### config.mk
export PLATFORM = asap7
export DESIGN_NAME = fb_bank_scheduler
export DESIGN_NICKNAME = d
export VERILOG_FILES = /design/src/rtl/fb_pkg.sv /design/src/rtl/fb_vsync_edge.sv /design/src/rtl/fb_bank_scheduler.sv
export SDC_FILE = /design/constraint.sdc
export NUM_CORES = 1
export LEC_CHECK = 0
export ABC_AREA = 1
export BUFFER_PORTS_ARGS = -buffer_cell BUFx3_ASAP7_75t_R
export CAP_MARGIN = 20
export CELL_PAD_IN_SITES_DETAIL_PLACEMENT = 2
export CELL_PAD_IN_SITES_GLOBAL_PLACEMENT = 2
export CORE_ASPECT_RATIO = 0.75
export CORE_MARGIN = 1.5
export CORE_UTILIZATION = 29
export CORNER = WC
export CTS_CLUSTER_DIAMETER = 8
export DETAILED_ROUTE_END_ITERATION = 6
export GPL_TIMING_DRIVEN = 0
export PLACE_DENSITY = 0.84
export SKIP_LAST_GASP = 1
export SLEW_MARGIN = 5
export SYNTH_ARGS = -nofsm -noshare
export SYNTH_HDL_FRONTEND = slang
export SYNTH_SLANG_ARGS = --single-unit
export TNS_END_PERCENT = 20
### constraint.sdc
# times in ps, capacitances in fF
create_clock -name pclk -period 380 [get_ports pclk]
set_clock_uncertainty 15 [all_clocks]
set_input_delay 19 -clock pclk [delete_from_list [all_inputs] [get_ports pclk]]
set_output_delay 19 -clock pclk [all_outputs]
set_load 2 [all_outputs]
### src/rtl/fb_pkg.sv
// fb_pkg: shared types and frame geometry for the dual-bank frame buffer
// scheduler. Holds the scheduler FSM state encoding and the 320x240 frame
// constants used as defaults by the RTL.
package fb_pkg;

  localparam int FRAME_W      = 320;
  localparam int FRAME_H      = 240;
  localparam int FRAME_PIXELS = FRAME_W * FRAME_H;

  // Capture-side frame state:
  //   WAIT_SYNC  - after reset, waiting for a blanking interval so a partial
  //                frame already in flight is never captured
  //   WAIT_START - blanking, waiting for the v_sync falling edge
  //   CAPTURE    - active video, pixels are written to wr_bank
  //   COMMIT     - single cycle that publishes the finished bank
  typedef enum logic [1:0] {
    WAIT_SYNC  = 2'd0,
    WAIT_START = 2'd1,
    CAPTURE    = 2'd2,
    COMMIT     = 2'd3
  } fb_state_e;

endpackage

### src/rtl/fb_vsync_edge.sv
// fb_vsync_edge: registers the camera v_sync once and reports its edges.
// The edge pulses are combinational from the live input against the
// registered copy, so they are valid in the same cycle v_sync changes.
module fb_vsync_edge (
  input  logic pclk,
  input  logic reset,
  input  logic v_sync_i,
  output logic vs_q_o,
  output logic rise_o,
  output logic fall_o
);

  logic vs_q;

  // One-stage history of v_sync for edge detection.
  always_ff @(posedge pclk or posedge reset) begin
    if (reset) begin
      vs_q <= 1'b0;
    end else begin
      vs_q <= v_sync_i;
    end
  end

  assign vs_q_o = vs_q;
  assign rise_o = v_sync_i & ~vs_q;
  assign fall_o = vs_q & ~v_sync_i;

endmodule

### src/rtl/fb_bank_scheduler.sv
// fb_bank_scheduler: ping-pong bank scheduler between a camera capture path
// and a display reader. The capture side writes one bank while the reader
// owns the other; finished frames are published at COMMIT and handed over
// on reader request. Frames overwritten before being read count as drops.
//
// Optional feature macro: FB_FRAME_CHECK_EN
//   defined   - a frame is only published if exactly FRAME_PIXELS writes were
//               accepted; short/long frames pulse frame_err instead
//   undefined - every COMMIT publishes the frame, frame_err is constant 0
//
// Reader handshake (rd_frame_req / rd_frame_ack):
//   rd_frame_req is a level. A grant happens in any cycle where
//   rd_frame_req=1 and the registered frame_ready=1 (except the COMMIT cycle,
//   where the grant waits one cycle so it picks up the newly committed
//   frame). On the following clock rd_bank switches to the ready bank,
//   frame_ready clears and rd_frame_ack is high for exactly one cycle.
module fb_bank_scheduler
  import fb_pkg::*;
#(
  parameter int ADDR_W       = 17,
  parameter int FRAME_PIXELS = fb_pkg::FRAME_PIXELS,
  parameter int DROP_W       = 8
) (
  input  logic              pclk,
  input  logic              reset,
  input  logic              v_sync,
  input  logic              cam_we,
  input  logic [ADDR_W-1:0] cam_waddr,
  input  logic [15:0]       cam_wdata,
  input  logic              rd_frame_req,
  output logic              mem_we,
  output logic [ADDR_W:0]   mem_waddr,
  output logic [15:0]       mem_wdata,
  output logic              wr_bank,
  output logic              rd_bank,
  output logic              rd_frame_ack,
  output logic              frame_ready,
  output logic [DROP_W-1:0] drop_cnt,
  output logic              frame_err,
  output fb_state_e         dbg_state
);

  localparam logic [31:0] PIX_LIMIT = 32'(FRAME_PIXELS);

  fb_state_e         state_q, state_d;
  logic              rd_bank_q, rd_bank_d;
  logic              wr_bank_q, wr_bank_d;
  logic              ready_bank_q, ready_bank_d;
  logic              frame_ready_q, frame_ready_d;
  logic [DROP_W-1:0] drop_cnt_q, drop_cnt_d;
  logic              ack_q, ack_d;
  logic              mem_we_q, mem_we_d;
  logic [ADDR_W:0]   mem_waddr_q, mem_waddr_d;
  logic [15:0]       mem_wdata_q, mem_wdata_d;

  logic              vs_q, vs_rise, vs_fall;
  logic              grant, start, in_range, frame_ok;
  logic [DROP_W-1:0] drop_inc;

  fb_vsync_edge u_vsync_edge (
    .pclk     (pclk),
    .reset    (reset),
    .v_sync_i (v_sync),
    .vs_q_o   (vs_q),
    .rise_o   (vs_rise),
    .fall_o   (vs_fall)
  );

  // Helper terms shared by the FSM and the bank bookkeeping.
  assign in_range = (32'(cam_waddr) < PIX_LIMIT);
  assign start    = (state_q == WAIT_START) && vs_fall;
  assign grant    = rd_frame_req && frame_ready_q && (state_q != COMMIT);
  assign drop_inc = (&drop_cnt_q) ? drop_cnt_q : drop_cnt_q + 1'b1;

`ifdef FB_FRAME_CHECK_EN
  localparam int CNT_W = $clog2(FRAME_PIXELS + 1);

  logic [CNT_W-1:0] wr_cnt_q, wr_cnt_d;
  logic             err_q;

  // Accepted-write count for the current frame, saturating so an
  // overlong frame can never wrap back onto FRAME_PIXELS.
  always_comb begin
    wr_cnt_d = wr_cnt_q;
    if (start) begin
      wr_cnt_d = '0;
    end else if (mem_we_d && !(&wr_cnt_q)) begin
      wr_cnt_d = wr_cnt_q + 1'b1;
    end
  end

  // Write counter and frame-error pulse registers.
  always_ff @(posedge pclk or posedge reset) begin
    if (reset) begin
      wr_cnt_q <= '0;
      err_q    <= 1'b0;
    end else begin
      wr_cnt_q <= wr_cnt_d;
      err_q    <= (state_q == COMMIT) && !frame_ok;
    end
  end

  assign frame_ok  = (32'(wr_cnt_q) == PIX_LIMIT);
  assign frame_err = err_q;
`else
  assign frame_ok  = 1'b1;
  assign frame_err = 1'b0;
`endif

  // Next-state and bank bookkeeping. Grant and COMMIT are exclusive by
  // construction of grant; grant is resolved before capture entry so a
  // same-cycle start writes into the bank the reader just released.
  always_comb begin
    state_d       = state_q;
    rd_bank_d     = rd_bank_q;
    wr_bank_d     = wr_bank_q;
    ready_bank_d  = ready_bank_q;
    frame_ready_d = frame_ready_q;
    drop_cnt_d    = drop_cnt_q;
    ack_d         = 1'b0;

    case (state_q)
      WAIT_SYNC:  if (vs_q)    state_d = WAIT_START;
      WAIT_START: if (vs_fall) state_d = CAPTURE;
      CAPTURE:    if (vs_rise) state_d = COMMIT;
      COMMIT:                  state_d = WAIT_START;
      default:                 state_d = WAIT_SYNC;
    endcase

    if (grant) begin
      rd_bank_d     = ready_bank_q;
      frame_ready_d = 1'b0;
      ack_d         = 1'b1;
    end

    // Capture entry: always write the bank the reader does not own. If an
    // unread frame sits in that bank it is about to be overwritten.
    if (start) begin
      wr_bank_d = ~rd_bank_d;
      if (frame_ready_q && !grant) begin
        frame_ready_d = 1'b0;
        drop_cnt_d    = drop_inc;
      end
    end

    // Publish the finished bank; an unread older frame is lost.
    if (state_q == COMMIT && frame_ok) begin
      ready_bank_d  = wr_bank_q;
      frame_ready_d = 1'b1;
      if (frame_ready_q) begin
        drop_cnt_d = drop_inc;
      end
    end
  end

  // Write path: one-cycle registered pass-through of accepted camera writes.
  always_comb begin
    mem_we_d    = cam_we && (state_q == CAPTURE) && in_range;
    mem_waddr_d = {wr_bank_q, cam_waddr};
    mem_wdata_d = cam_wdata;
  end

  // FSM state register.
  always_ff @(posedge pclk or posedge reset) begin
    if (reset) begin
      state_q <= WAIT_SYNC;
    end else begin
      state_q <= state_d;
    end
  end

  // Bank ownership, handshake and drop-count registers.
  always_ff @(posedge pclk or posedge reset) begin
    if (reset) begin
      rd_bank_q     <= 1'b0;
      wr_bank_q     <= 1'b1;
      ready_bank_q  <= 1'b1;
      frame_ready_q <= 1'b0;
      drop_cnt_q    <= '0;
      ack_q         <= 1'b0;
    end else begin
      rd_bank_q     <= rd_bank_d;
      wr_bank_q     <= wr_bank_d;
      ready_bank_q  <= ready_bank_d;
      frame_ready_q <= frame_ready_d;
      drop_cnt_q    <= drop_cnt_d;
      ack_q         <= ack_d;
    end
  end

  // Frame-buffer write port registers.
  always_ff @(posedge pclk or posedge reset) begin
    if (reset) begin
      mem_we_q    <= 1'b0;
      mem_waddr_q <= '0;
      mem_wdata_q <= '0;
    end else begin
      mem_we_q    <= mem_we_d;
      mem_waddr_q <= mem_waddr_d;
      mem_wdata_q <= mem_wdata_d;
    end
  end

  assign mem_we       = mem_we_q;
  assign mem_waddr    = mem_waddr_q;
  assign mem_wdata    = mem_wdata_q;
  assign wr_bank      = wr_bank_q;
  assign rd_bank      = rd_bank_q;
  assign rd_frame_ack = ack_q;
  assign frame_ready  = frame_ready_q;
  assign drop_cnt     = drop_cnt_q;
  assign dbg_state    = state_q;

endmodule
==> results of run 1 <==
==> per-layer routing <==
metal  share of wire (%)  vias up  wire length, um
M1                     -     1060                -
M2                    43     1759              661
M3                    41      293              640
M4                    14       34              215
M5                   1.7        0               27
M6                     0        0                0
M7                     0        -                0
==> cell usage after synthesis, types with 2 or more instances <==
master | number | share of area, %
NAND2x1 | 12 | 3.5
OAI21x1 | 10 | 3.9
NOR3x1 | 3 | 1.6
AO21x1 | 4 | 1.2
AND2x2 | 2 | 0.59
NOR2x1 | 19 | 5.6
INVx1 | 63 | 9.3
DFFASRHQNx1 | 51 | 65
NOR2x2 | 3 | 1.5
AOI21x1 | 9 | 3.5
==> what timing repair did <==
item,4_1_cts,5_1_grt
endpoints found under the hold margin,73,22
endpoints found under the setup margin,8,4
hold buffers,102,44
pin swaps,1,1
setup buffers,2,2
==> worst paths after layout <==
check                           endpoint  cells past startpoint  slack (ps)
setup / recovery             drop_cnt[4]                      6          11
hold / removal              mem_wdata[6]                      5          14
min in group asynchronous   mem_wdata[6]                      6          28
setup reg to reg             drop_cnt[4]                      6          11
hold reg to reg            mem_waddr[17]                      1          72
max in group asynchronous   ready_bank_q                      7         217
==> flip-flops by register name (all words and copies together), names as in the netlist <==
name                 cells
dbg_state                2
drop_cnt                 8
frame_ready              1
mem_waddr               18
mem_wdata               16
mem_we                   1
rd_bank                  1
rd_frame_ack             1
ready_bank_q             1
u_vsync_edge.vs_q_o      1
wr_bank                  1
==> metrics by stage <==
| stage | setup TNS [ps] | hold slack [ps] | cell area [um^2] | setup slack, ps | utilization, % |
|---|---|---|---|---|---|
| global route | -4.03 | 12.3 | 53.7 | -4.03 | 53.3 |
| global placement | -188 | 8.64 | 41.4 | -82.9 | 41.0 |
| detailed placement | -68.6 | 8.72 | 41.9 | -21.8 | 41.5 |
| CTS | 0 | -35.5 | 50.3 | 6.73 | 49.9 |
| finish | 0 | 14.0 | 53.7 | 10.7 | 53.3 |
| floorplan | 0 | -14.9 | 32.0 | 2.79 | - |
==> report_power, final <==
part | total (mW) | switching, mW | internal (mW)
combinational | 0.154 | 0.0818 | 0.0712
clock | 0.0639 | 0.0430 | 0.0208
sequential | 0.137 | 0.0140 | 0.123
total | 0.355 | 0.139 | 0.215
==> logic make-up after synthesis <==
logic type / after synthesis
compound gates: 25
buf+inv: 67
flops: 51
other cells: 2
simple gates: 42
==> final cells by class <==
type	count	area, um^2	area share [%]
Multi-Input combinational cell	67	7.07	13.2
Clock inverter	2	0.160	0.299
Inverter	65	2.99	5.57
Tap cell	64	1.87	3.48
Timing Repair Buffer	238	19.1	35.7
Tie cell	52	2.27	4.24
Buffer	2	0.335	0.625
Sequential cell	51	19.3	36.0
Clock buffer	5	0.510	0.951
==> worst register-to-register path: cells and delay by family, from the launching register on <==
family / cells / stage delay [ps]
AND/OR/NAND/NOR: 5 / 186
flip-flops: 1 / 108
buffers and inverters: 1 / 35
==> flow_summary.json, run 1 <==
{
  "status": "completed",
  "crit_path_end_kind": "register",
  "dp.cells": 389,
  "final_cell_mix": "BUFx2 (148), BUFx3 (86), INVx1 (62)",
  "grt-busiest-layer": "M2",
  "drtIter0Drc": 45,
  "finalPower_mw": 0.355,
  "drtAntennaViolNets": 0,
  "synth_warnings": 1,
  "drv_cap": 0,
  "min_period_ps": 369,
  "yosysSeqAreaShare_pct": 64.9,
  "synthAdderAreaFrac_pct": 0,
  "cts_max_level": 2,
  "critical_path_class": "register to register",
  "io_pins": 88,
  "leakage_nw": 554,
  "finalNonFillerCells": 546,
  "synthArstFlopShare_pct": 100,
  "cpLargestDelayFamily": "simple AND/OR/NAND/NOR gates",
  "setup_viol": 0,
  "synthDistinctLibCells": 21,
  "grt_util_m3_pct": 15.2,
  "grt_pass1_wl_um": 1680,
  "syn_avg_cell_area_um2": 0.159,
  "start_util_pct": 29.6,
  "path_clk_slew_ps": 52,
  "track_usage_pct": 8.00,
  "core_um2": 101,
  "hold_violations": 0,
  "postSynthCellCount": 187,
  "r2r_start": "drop_cnt[0]",
  "gp_congestion": 0.549,
  "nets": 520,
  "final_common_cell": "BUFx2",
  "grt_pass1_vias": 2735,
  "fillCellCount": 760,
  "grt_use_m4_pct": 3.58,
  "slowest_stage": "DFFASRHQNx1",
  "synth-xor-area-share_pct": 0,
  "via_count": 3146,
  "grt_max_degree": 21,
  "die_w_um": 14.7,
  "clock_sinks": 51,
  "routed_wl_um": 1550,
  "ys.flop_type": "DFFASRHQNx1",
  "crit_fanout": 5,
  "max_freq_mhz": 2710,
  "die_area_um2": 173,
  "drive_above_1_share_pct": 53.1,
  "arrival_ps": 413,
  "path_cells": "NOR2x1 > NAND2x1 > NOR2x1 > INVx1 > NOR3x1 > NOR2x1",
  "drc": 0,
  "area_growth_pct": 80.2,
  "overflow": 0,
  "tightest_slew_ps": 95.6,
  "cts_buffers": 5,
  "die_y_um": 11.8,
  "clk_latency_ps": 87,
  "power_density_nw_per_um2": 6610,
  "synth-compound-area-share_pct": 9.64,
  "wire_per_inst_um": 2.83,
  "syn_area_um2": 29.8,
  "numPortBuffers": 86,
  "path_buf_inv": 1,
  "cp-start-kind": "register",
  "first_pass_iters": 2,
  "crit_top_cell": "NOR2x1",
  "cts.path.max_buffers": 2,
  "drv_slew": 0,
  "use_m2_pct": 19.4,
  "irDropWorstVdd_uv": 2330,
  "slew_headroom_pct": 70.1,
  "cts_resized": 0,
  "max_stage_delay_ps": 108,
  "viasPerCell": 5.76,
  "num_antenna_cells": 0,
  "cts_tree": "built",
  "synth_comb_area_leader": "simple AND/OR/NAND/NOR gates",
  "num_rows": 32,
  "cp.required_ps": 423,
  "yosys.area_share.simple_pct": 14.1,
  "finalCritPeriodShare_pct": 97.2,
  "hp-start": "cam_wdata[6]",
  "crit_path_start": "drop_cnt[0]",
  "hpwl_um": 601,
  "min_path_type": "input port to register",
  "cts_root_buf": "BUFx4",
  "synth_seq_cells": 51
}
No activity file was read; power rests on OpenSTA's default activity.
==> run 2, diff against run 1 <==
--- a/config.mk
+++ b/config.mk
@@ -12,12 +12,12 @@
 export CELL_PAD_IN_SITES_GLOBAL_PLACEMENT = 2
 export CORE_ASPECT_RATIO = 0.75
 export CORE_MARGIN = 1.5
-export CORE_UTILIZATION = 29
+export CORE_UTILIZATION = 34
 export CORNER = WC
 export CTS_CLUSTER_DIAMETER = 8
 export DETAILED_ROUTE_END_ITERATION = 6
 export GPL_TIMING_DRIVEN = 0
-export PLACE_DENSITY = 0.84
+export PLACE_DENSITY = 0.92
 export SKIP_LAST_GASP = 1
 export SLEW_MARGIN = 5
 export SYNTH_ARGS = -nofsm -noshare
==> constraint.sdc (replaced) <==
# times in ps, capacitances in fF
create_clock -name pclk -period 440 [get_ports pclk]
set_clock_uncertainty 15 [all_clocks]
set_input_delay 22 -clock pclk [delete_from_list [all_inputs] [get_ports pclk]]
set_output_delay 22 -clock pclk [all_outputs]
set_load 2 [all_outputs]
==> flow_summary.json, run 2 <==
{
  "status": "did not finish",
  "failed_stage": "global routing (5_1_grt)",
  "first-error": "[ERROR DPL-0033] detailed placement checks failed during check placement.",
  "grt_max_degree": 26,
  "cts_root_buf": "BUFx4",
  "post-cts-setup-buffers": 0,
  "synth_top_area_share_pct": 64.9,
  "yosys-top-cells-count": "INVx1 (63), DFFASRHQNx1 (51), NOR2x1 (19), NAND2x1 (12), OAI21x1 (10)",
  "synth.largest_area_cell": "DFFASRHQNx1",
  "yosysSeqAreaShare_pct": 64.9,
  "cts.path.max_buffers": 2,
  "synth_warnings": 1,
  "io_pins": 88,
  "synthDistinctLibCells": 21,
  "postSynthCellCount": 187,
  "dp.cells": 383,
  "start_util_pct": 35.4,
  "syn_area_um2": 29.8,
  "gp_congestion": 0.512,
  "synth_area_leaders": "DFFASRHQNx1 (65%), INVx1 (9.3%), NOR2x1 (5.6%)",
  "synth_seq_cells": 51,
  "ys.flop_type": "DFFASRHQNx1",
  "die_w_um": 13.8,
  "die_y_um": 11.1,
  "cts_max_level": 2,
  "cts_hold_buf": 102,
  "hpwl_um": 667,
  "numPortBuffers": 86,
  "synth_most_common_cell": "INVx1",
  "synthArstFlopShare_pct": 100,
  "clock_sinks": 51,
  "cts_buffers": 5,
  "syn_avg_cell_area_um2": 0.159,
  "num_rows": 29,
  "cts_resized": 0
}
[run 2: cell counts after synthesis]
No cell type changed its count.
[run 2: stage by stage]
stage	cell area [um^2]	hold slack, ps	setup slack [ps]	utilization (%)	TNS [ps]
after global placement	41.2	11.7	-20.4	49.0	-39.1
after floorplan	32.0	-11.9	62.8	-	0
after detailed placement	41.8	11.8	43.2	49.6	0
after CTS	50.1	-33.9	36.9	59.5	0
[run 2: cells by family after synthesis]
group / Yosys count / synth area share, %
flops: 51 / 64.9
compound gates: 25 / 9.64
buf+inv: 67 / 11.1
simple gates: 42 / 14.1
other cells: 2 / 0.294
==> run 3, diff against run 2 <==
--- a/config.mk
+++ b/config.mk
@@ -8,16 +8,12 @@
 export ABC_AREA = 1
 export BUFFER_PORTS_ARGS = -buffer_cell BUFx3_ASAP7_75t_R
 export CAP_MARGIN = 20
-export CELL_PAD_IN_SITES_DETAIL_PLACEMENT = 2
-export CELL_PAD_IN_SITES_GLOBAL_PLACEMENT = 2
-export CORE_ASPECT_RATIO = 0.75
 export CORE_MARGIN = 1.5
-export CORE_UTILIZATION = 34
+export CORE_UTILIZATION = 25
 export CORNER = WC
-export CTS_CLUSTER_DIAMETER = 8
 export DETAILED_ROUTE_END_ITERATION = 6
 export GPL_TIMING_DRIVEN = 0
-export PLACE_DENSITY = 0.92
+export PLACE_DENSITY_LB_ADDON = 0.15
 export SKIP_LAST_GASP = 1
 export SLEW_MARGIN = 5
 export SYNTH_ARGS = -nofsm -noshare
==> flow_summary.json, run 3 (synthesis gave the netlist of run 1 again) <==
{
  "hold_violations": 0,
  "min_path_type": "input port to asynchronous set/reset pin",
  "final_common_cell": "BUFx2",
  "hpwl_um": 517,
  "grt_pass1_wl_um": 1090,
  "finish.utilization_pct": 46.9,
  "start_util_pct": 26.1,
  "gp_congestion": 0.486,
  "drv_cap": 0,
  "drc": 0,
  "cts_max_level": 2,
  "num_antenna_cells": 0,
  "tns_ps": 0,
  "final_cell_mix": "BUFx2 (146), BUFx3 (86), INVx1 (62)",
  "finalPower_mw": 0.285,
  "leakage_nw": 540,
  "finalCritPeriodShare_pct": 90.6,
  "cts_hold_buf": 101,
  "cts_resized": 0,
  "irDropWorstVdd_uv": 2310,
  "rsz0062_at_grt": "false",
  "setup_viol": 0,
  "tightest_slew_ps": 153,
  "cts.path.max_buffers": 2,
  "r2r_start": "dbg_state[1]",
  "num_rows": 39,
  "drv_slew": 0,
  "drtIter0Drc": 64,
  "cts_tree": "built",
  "post-cts-setup-buffers": 0,
  "cp.required_ps": 483,
  "drtAntennaViolNets": 0,
  "clk_latency_ps": 85,
  "grt_pass1_vias": 2342,
  "overflow": 0,
  "largest_reg_flops": 18,
  "grt_max_degree": 22,
  "routed_wl_um": 746,
  "wire_per_inst_um": 1.34,
  "track_usage_pct": 4.37,
  "area_growth_pct": 79.8,
  "core_um2": 114,
  "die_w_um": 13.9,
  "placedInstanceArea_um2": 42.3,
  "path_clk_slew_ps": 43,
  "slew_headroom_pct": 52.3,
  "finalInstanceArea_um2": 53.6,
  "io_pins": 88,
  "die_area_um2": 194,
  "via_count": 2582,
  "die_y_um": 13.9,
  "cts_buffers": 5,
  "drive_above_1_share_pct": 52.6,
  "min_period_ps": 398,
  "ff2ff_setup_slack_ps": 42,
  "max_freq_mhz": 2510,
  "cts_root_buf": "BUFx4",
  "fillCellCount": 597,
  "crit_path_end_kind": "register",
  "r2r_end": "drop_cnt[1]",
  "critical_path_class": "register to register",
  "clock_sinks": 51,
  "nets": 515,
  "r2r_cells": 6,
  "whs_ps": 4.98,
  "cp-start-kind": "register",
  "viasPerCell": 4.65,
  "numPortBuffers": 86,
  "first_pass_iters": 2,
  "arrival_ps": 442,
  "status": "completed",
  "power_density_nw_per_um2": 5330,
  "crit_fanout": 8
}
## run 3: worst max path at each step
stage | from | slack, ps | cells past startpoint | endpoint
after global routing | dbg_state[1] | 24 | 6 | drop_cnt[1]
after CTS | dbg_state[1] | 35 | 6 | drop_cnt[1]
after detailed placement | dbg_state[1] | 41 | 6 | drop_cnt[1]
final | dbg_state[1] | 42 | 6 | drop_cnt[1]
after floorplan | dbg_state[1] | 63 | 6 | drop_cnt[1]
after global placement | reset | -44 | 2 | ready_bank_q
## run 3: critical path, stage by stage (launching register included)
cell,delay (ps)
DFFASRHQNx1,136
INVx4,31
NOR2x2,20
NAND2x1,30
OAI21x1,62
AND2x2,61
NOR2x2,16
## run 3: stage by stage
step,instances,setup WS [ps]
2_1_floorplan,237,62.8
3_3_place_gp,401,-44.3
3_5_place_dp,403,41.4
4_1_cts,511,35.4
5_1_grt,555,23.6
6_report,555,41.6
## run 3: area by class of cell
| cell class | count | area [um^2] | area share (%) |
|---|---|---|---|
| clock buffer | 5 | 0.510 | 0.953 |
| inverter | 65 | 2.99 | 5.58 |
| tap | 78 | 2.27 | 4.25 |
| timing repair buffer | 233 | 18.6 | 34.8 |
| tie | 52 | 2.27 | 4.25 |
| clock inverter | 2 | 0.160 | 0.299 |
| multi-input combinational | 67 | 7.07 | 13.2 |
| sequential | 51 | 19.3 | 36.1 |
| buffer | 2 | 0.335 | 0.626 |
## run 3: report_power, final
| group | switching [mW] | leakage, nW | internal [mW] |
|---|---|---|---|
| sequential | 0.0110 | 123 | 0.106 |
| combinational | 0.0584 | 406 | 0.0573 |
| clock | 0.0339 | 10.7 | 0.0179 |
## run 3: per-layer routing
layer | wire length [um] | vias to the layer above | global-route usage (%)
M2 | 295 | 1366 | 9.16
M4 | 68 | 44 | 2.22
M5 | 44 | 0 | 1.86
M6 | 0 | 0 | 0
M3 | 339 | 122 | 8.30
M7 | 0 | - | 0
M1 | - | 1050 | -
==> run 4, diff against run 3 <==
==> constraint.sdc (replaced) <==
# times in ps, capacitances in fF
create_clock -name pclk -period 400 [get_ports pclk]
set_clock_uncertainty 15 [all_clocks]
set_input_delay 20 -clock pclk [delete_from_list [all_inputs] [get_ports pclk]]
set_output_delay 20 -clock pclk [all_outputs]
set_load 2 [all_outputs]
==> flow_summary.json, run 4 (synthesis gave the netlist of run 1 again) <==
{
  "whs_endpoint": "rd_frame_ack",
  "cts_tree": "built",
  "hpwl_um": 517,
  "finish.utilization_pct": 47.1,
  "fillCellCount": 596,
  "final_cell_mix": "BUFx2 (147), BUFx3 (86), INVx1 (62)",
  "die_area_um2": 194,
  "drtAntennaViolNets": 0,
  "clock_sinks": 51,
  "grt_max_degree": 22,
  "grt_pass1_vias": 2351,
  "num_rows": 39,
  "drc": 0,
  "cts_max_level": 2,
  "nets": 517,
  "io_pins": 88,
  "slowest_stage": "DFFASRHQNx1",
  "start_util_pct": 26.1,
  "status": "completed",
  "cts_resized": 0,
  "cts_buffers": 5,
  "path_clk_slew_ps": 42,
  "numPortBuffers": 86,
  "crit_top_cell": "NOR2x2",
  "max_stage_delay_ps": 99,
  "core_um2": 114,
  "die_w_um": 13.9,
  "wl_m4_um": 66,
  "final_common_cell": "BUFx2",
  "num_antenna_cells": 0,
  "arrival_ps": 423,
  "r2r_cells": 7,
  "via_count": 2586,
  "die_y_um": 13.9,
  "cts.path.max_buffers": 2,
  "leakage_nw": 544,
  "track_usage_pct": 4.39,
  "whs_path_depth": 6,
  "setup_viol": 0,
  "gp_congestion": 0.486,
  "wire_per_inst_um": 1.34,
  "path_cells": "BUFx6f > INVx4 > NOR2x2 > NAND2x1 > OAI21x1 > AND2x2 > NOR2x2",
  "finalCritPeriodShare_pct": 94.8,
  "drtIter0Drc": 64,
  "cp.required_ps": 444,
  "slew_headroom_pct": 52.4,
  "switching_share_pct": 36.1,
  "seqPwrFrac_pct": 40.3,
  "area_growth_pct": 80.6,
  "whs_ps": 6.11,
  "max_freq_mhz": 2640,
  "drv_cap": 0,
  "first_pass_iters": 2,
  "clkPwrFrac_pct": 18.0,
  "cellInternalPower_mw": 0.202,
  "cpLargestDelayFamily": "simple AND/OR/NAND/NOR gates",
  "critical_path_class": "register to register",
  "power_density_nw_per_um2": 5890,
  "drive_above_1_share_pct": 52.8,
  "irDropWorstVdd_uv": 2550,
  "cp-start-kind": "register",
  "path_buf_inv": 2,
  "r2r_start": "dbg_state[1]",
  "routed_wl_um": 746,
  "r2r_end": "drop_cnt[1]",
  "overflow": 0,
  "min_path_type": "input port to register",
  "min_period_ps": 379,
  "comb_power_share_pct": 41.7,
  "crit_path_end_kind": "register",
  "viasPerCell": 4.64,
  "m3_length_um": 338,
  "grt_pass1_wl_um": 1090,
  "clk_latency_ps": 85,
  "hold_violations": 0,
  "largest_reg_flops": 18,
  "tightest_slew_ps": 152,
  "crit_fanout": 8,
  "wl_m2_um": 296,
  "rsz0062_at_grt": "false",
  "ff2ff_setup_slack_ps": 21,
  "cts_root_buf": "BUFx4",
  "hp-start": "rd_frame_req",
  "p_sw_mw": 0.114,
  "drv_slew": 0
}
[run 4: changes by cell type in the layout (fill, tap and decap cells not counted), sizes merged]
cell and change:
BUF +2
[run 4: area by class of cell]
class | count | area, um^2 | share of cell area [%]
Buffer | 2 | 0.335 | 0.623
Tap cell | 78 | 2.27 | 4.23
Inverter | 65 | 2.99 | 5.56
Tie cell | 52 | 2.27 | 4.23
Multi-Input combinational cell | 67 | 7.07 | 13.1
Clock buffer | 5 | 0.510 | 0.949
Clock inverter | 2 | 0.160 | 0.298
Sequential cell | 51 | 19.3 | 35.9
Timing Repair Buffer | 235 | 18.8 | 35.0
[run 4: worst max-delay path by stage]
stage                             from            to  cells after the start  slack [ps]
after global placement           reset  ready_bank_q                      2         -82
after CTS                 dbg_state[1]   drop_cnt[1]                      7          15
after global routing      dbg_state[1]   drop_cnt[1]                      7           3
after detailed placement  dbg_state[1]   drop_cnt[1]                      6           1
after floorplan           dbg_state[1]   drop_cnt[1]                      6          23
final                     dbg_state[1]   drop_cnt[1]                      7          21
[run 4: worst min-delay path, cell delays in order]
cell and delay, ps:
BUFx2 23, BUFx3 25, INVx1 11, NOR2x1 13, NAND2x1 26, INVx1 16
[run 4: power by group through the flow]
stage | clock network (mW) | logic (mW) | registers, mW
3_5_place_dp | 0 | 0.110 | 0.132
6_report | 0.0572 | 0.132 | 0.128
5_1_grt | 0.0637 | 0.140 | 0.129
2_1_floorplan | 0 | 0.0725 | 0.131
3_3_place_gp | 0 | 0.108 | 0.133
4_1_cts | 0.0601 | 0.128 | 0.128
[run 4: through the flow]
| step | worst slack (ps) | power [mW] | std cells | TNS, ps | area (um^2) |
|---|---|---|---|---|---|
| after global routing | 2.77 | 0.332 | 557 | 0 | 53.8 |
| after detailed placement | 1.38 | 0.243 | 403 | 0 | 42.3 |
| after global placement | -82.3 | 0.241 | 401 | -164 | 41.8 |
| after floorplan | 22.8 | 0.204 | 237 | 0 | 32.0 |
| final | 20.6 | 0.317 | 557 | 0 | 53.8 |
| after CTS | 15.4 | 0.316 | 513 | 0 | 50.6 |
[run 4: metal layers]
metal	track usage (%)	share of wire, %
M7	0	0
M6	0	0
M5	1.86	5.9
M4	2.26	8.8
M3	8.36	45
M2	9.16	40
[run 4: repair_timing]
| item | CTS | global route |
|---|---|---|
| hold endpoints to repair | 92 | 22 |
| hold buffers | 102 | 44 |
| setup buffers | 1 | 0 |
| endpoints found under the setup margin | 1 | 0 |
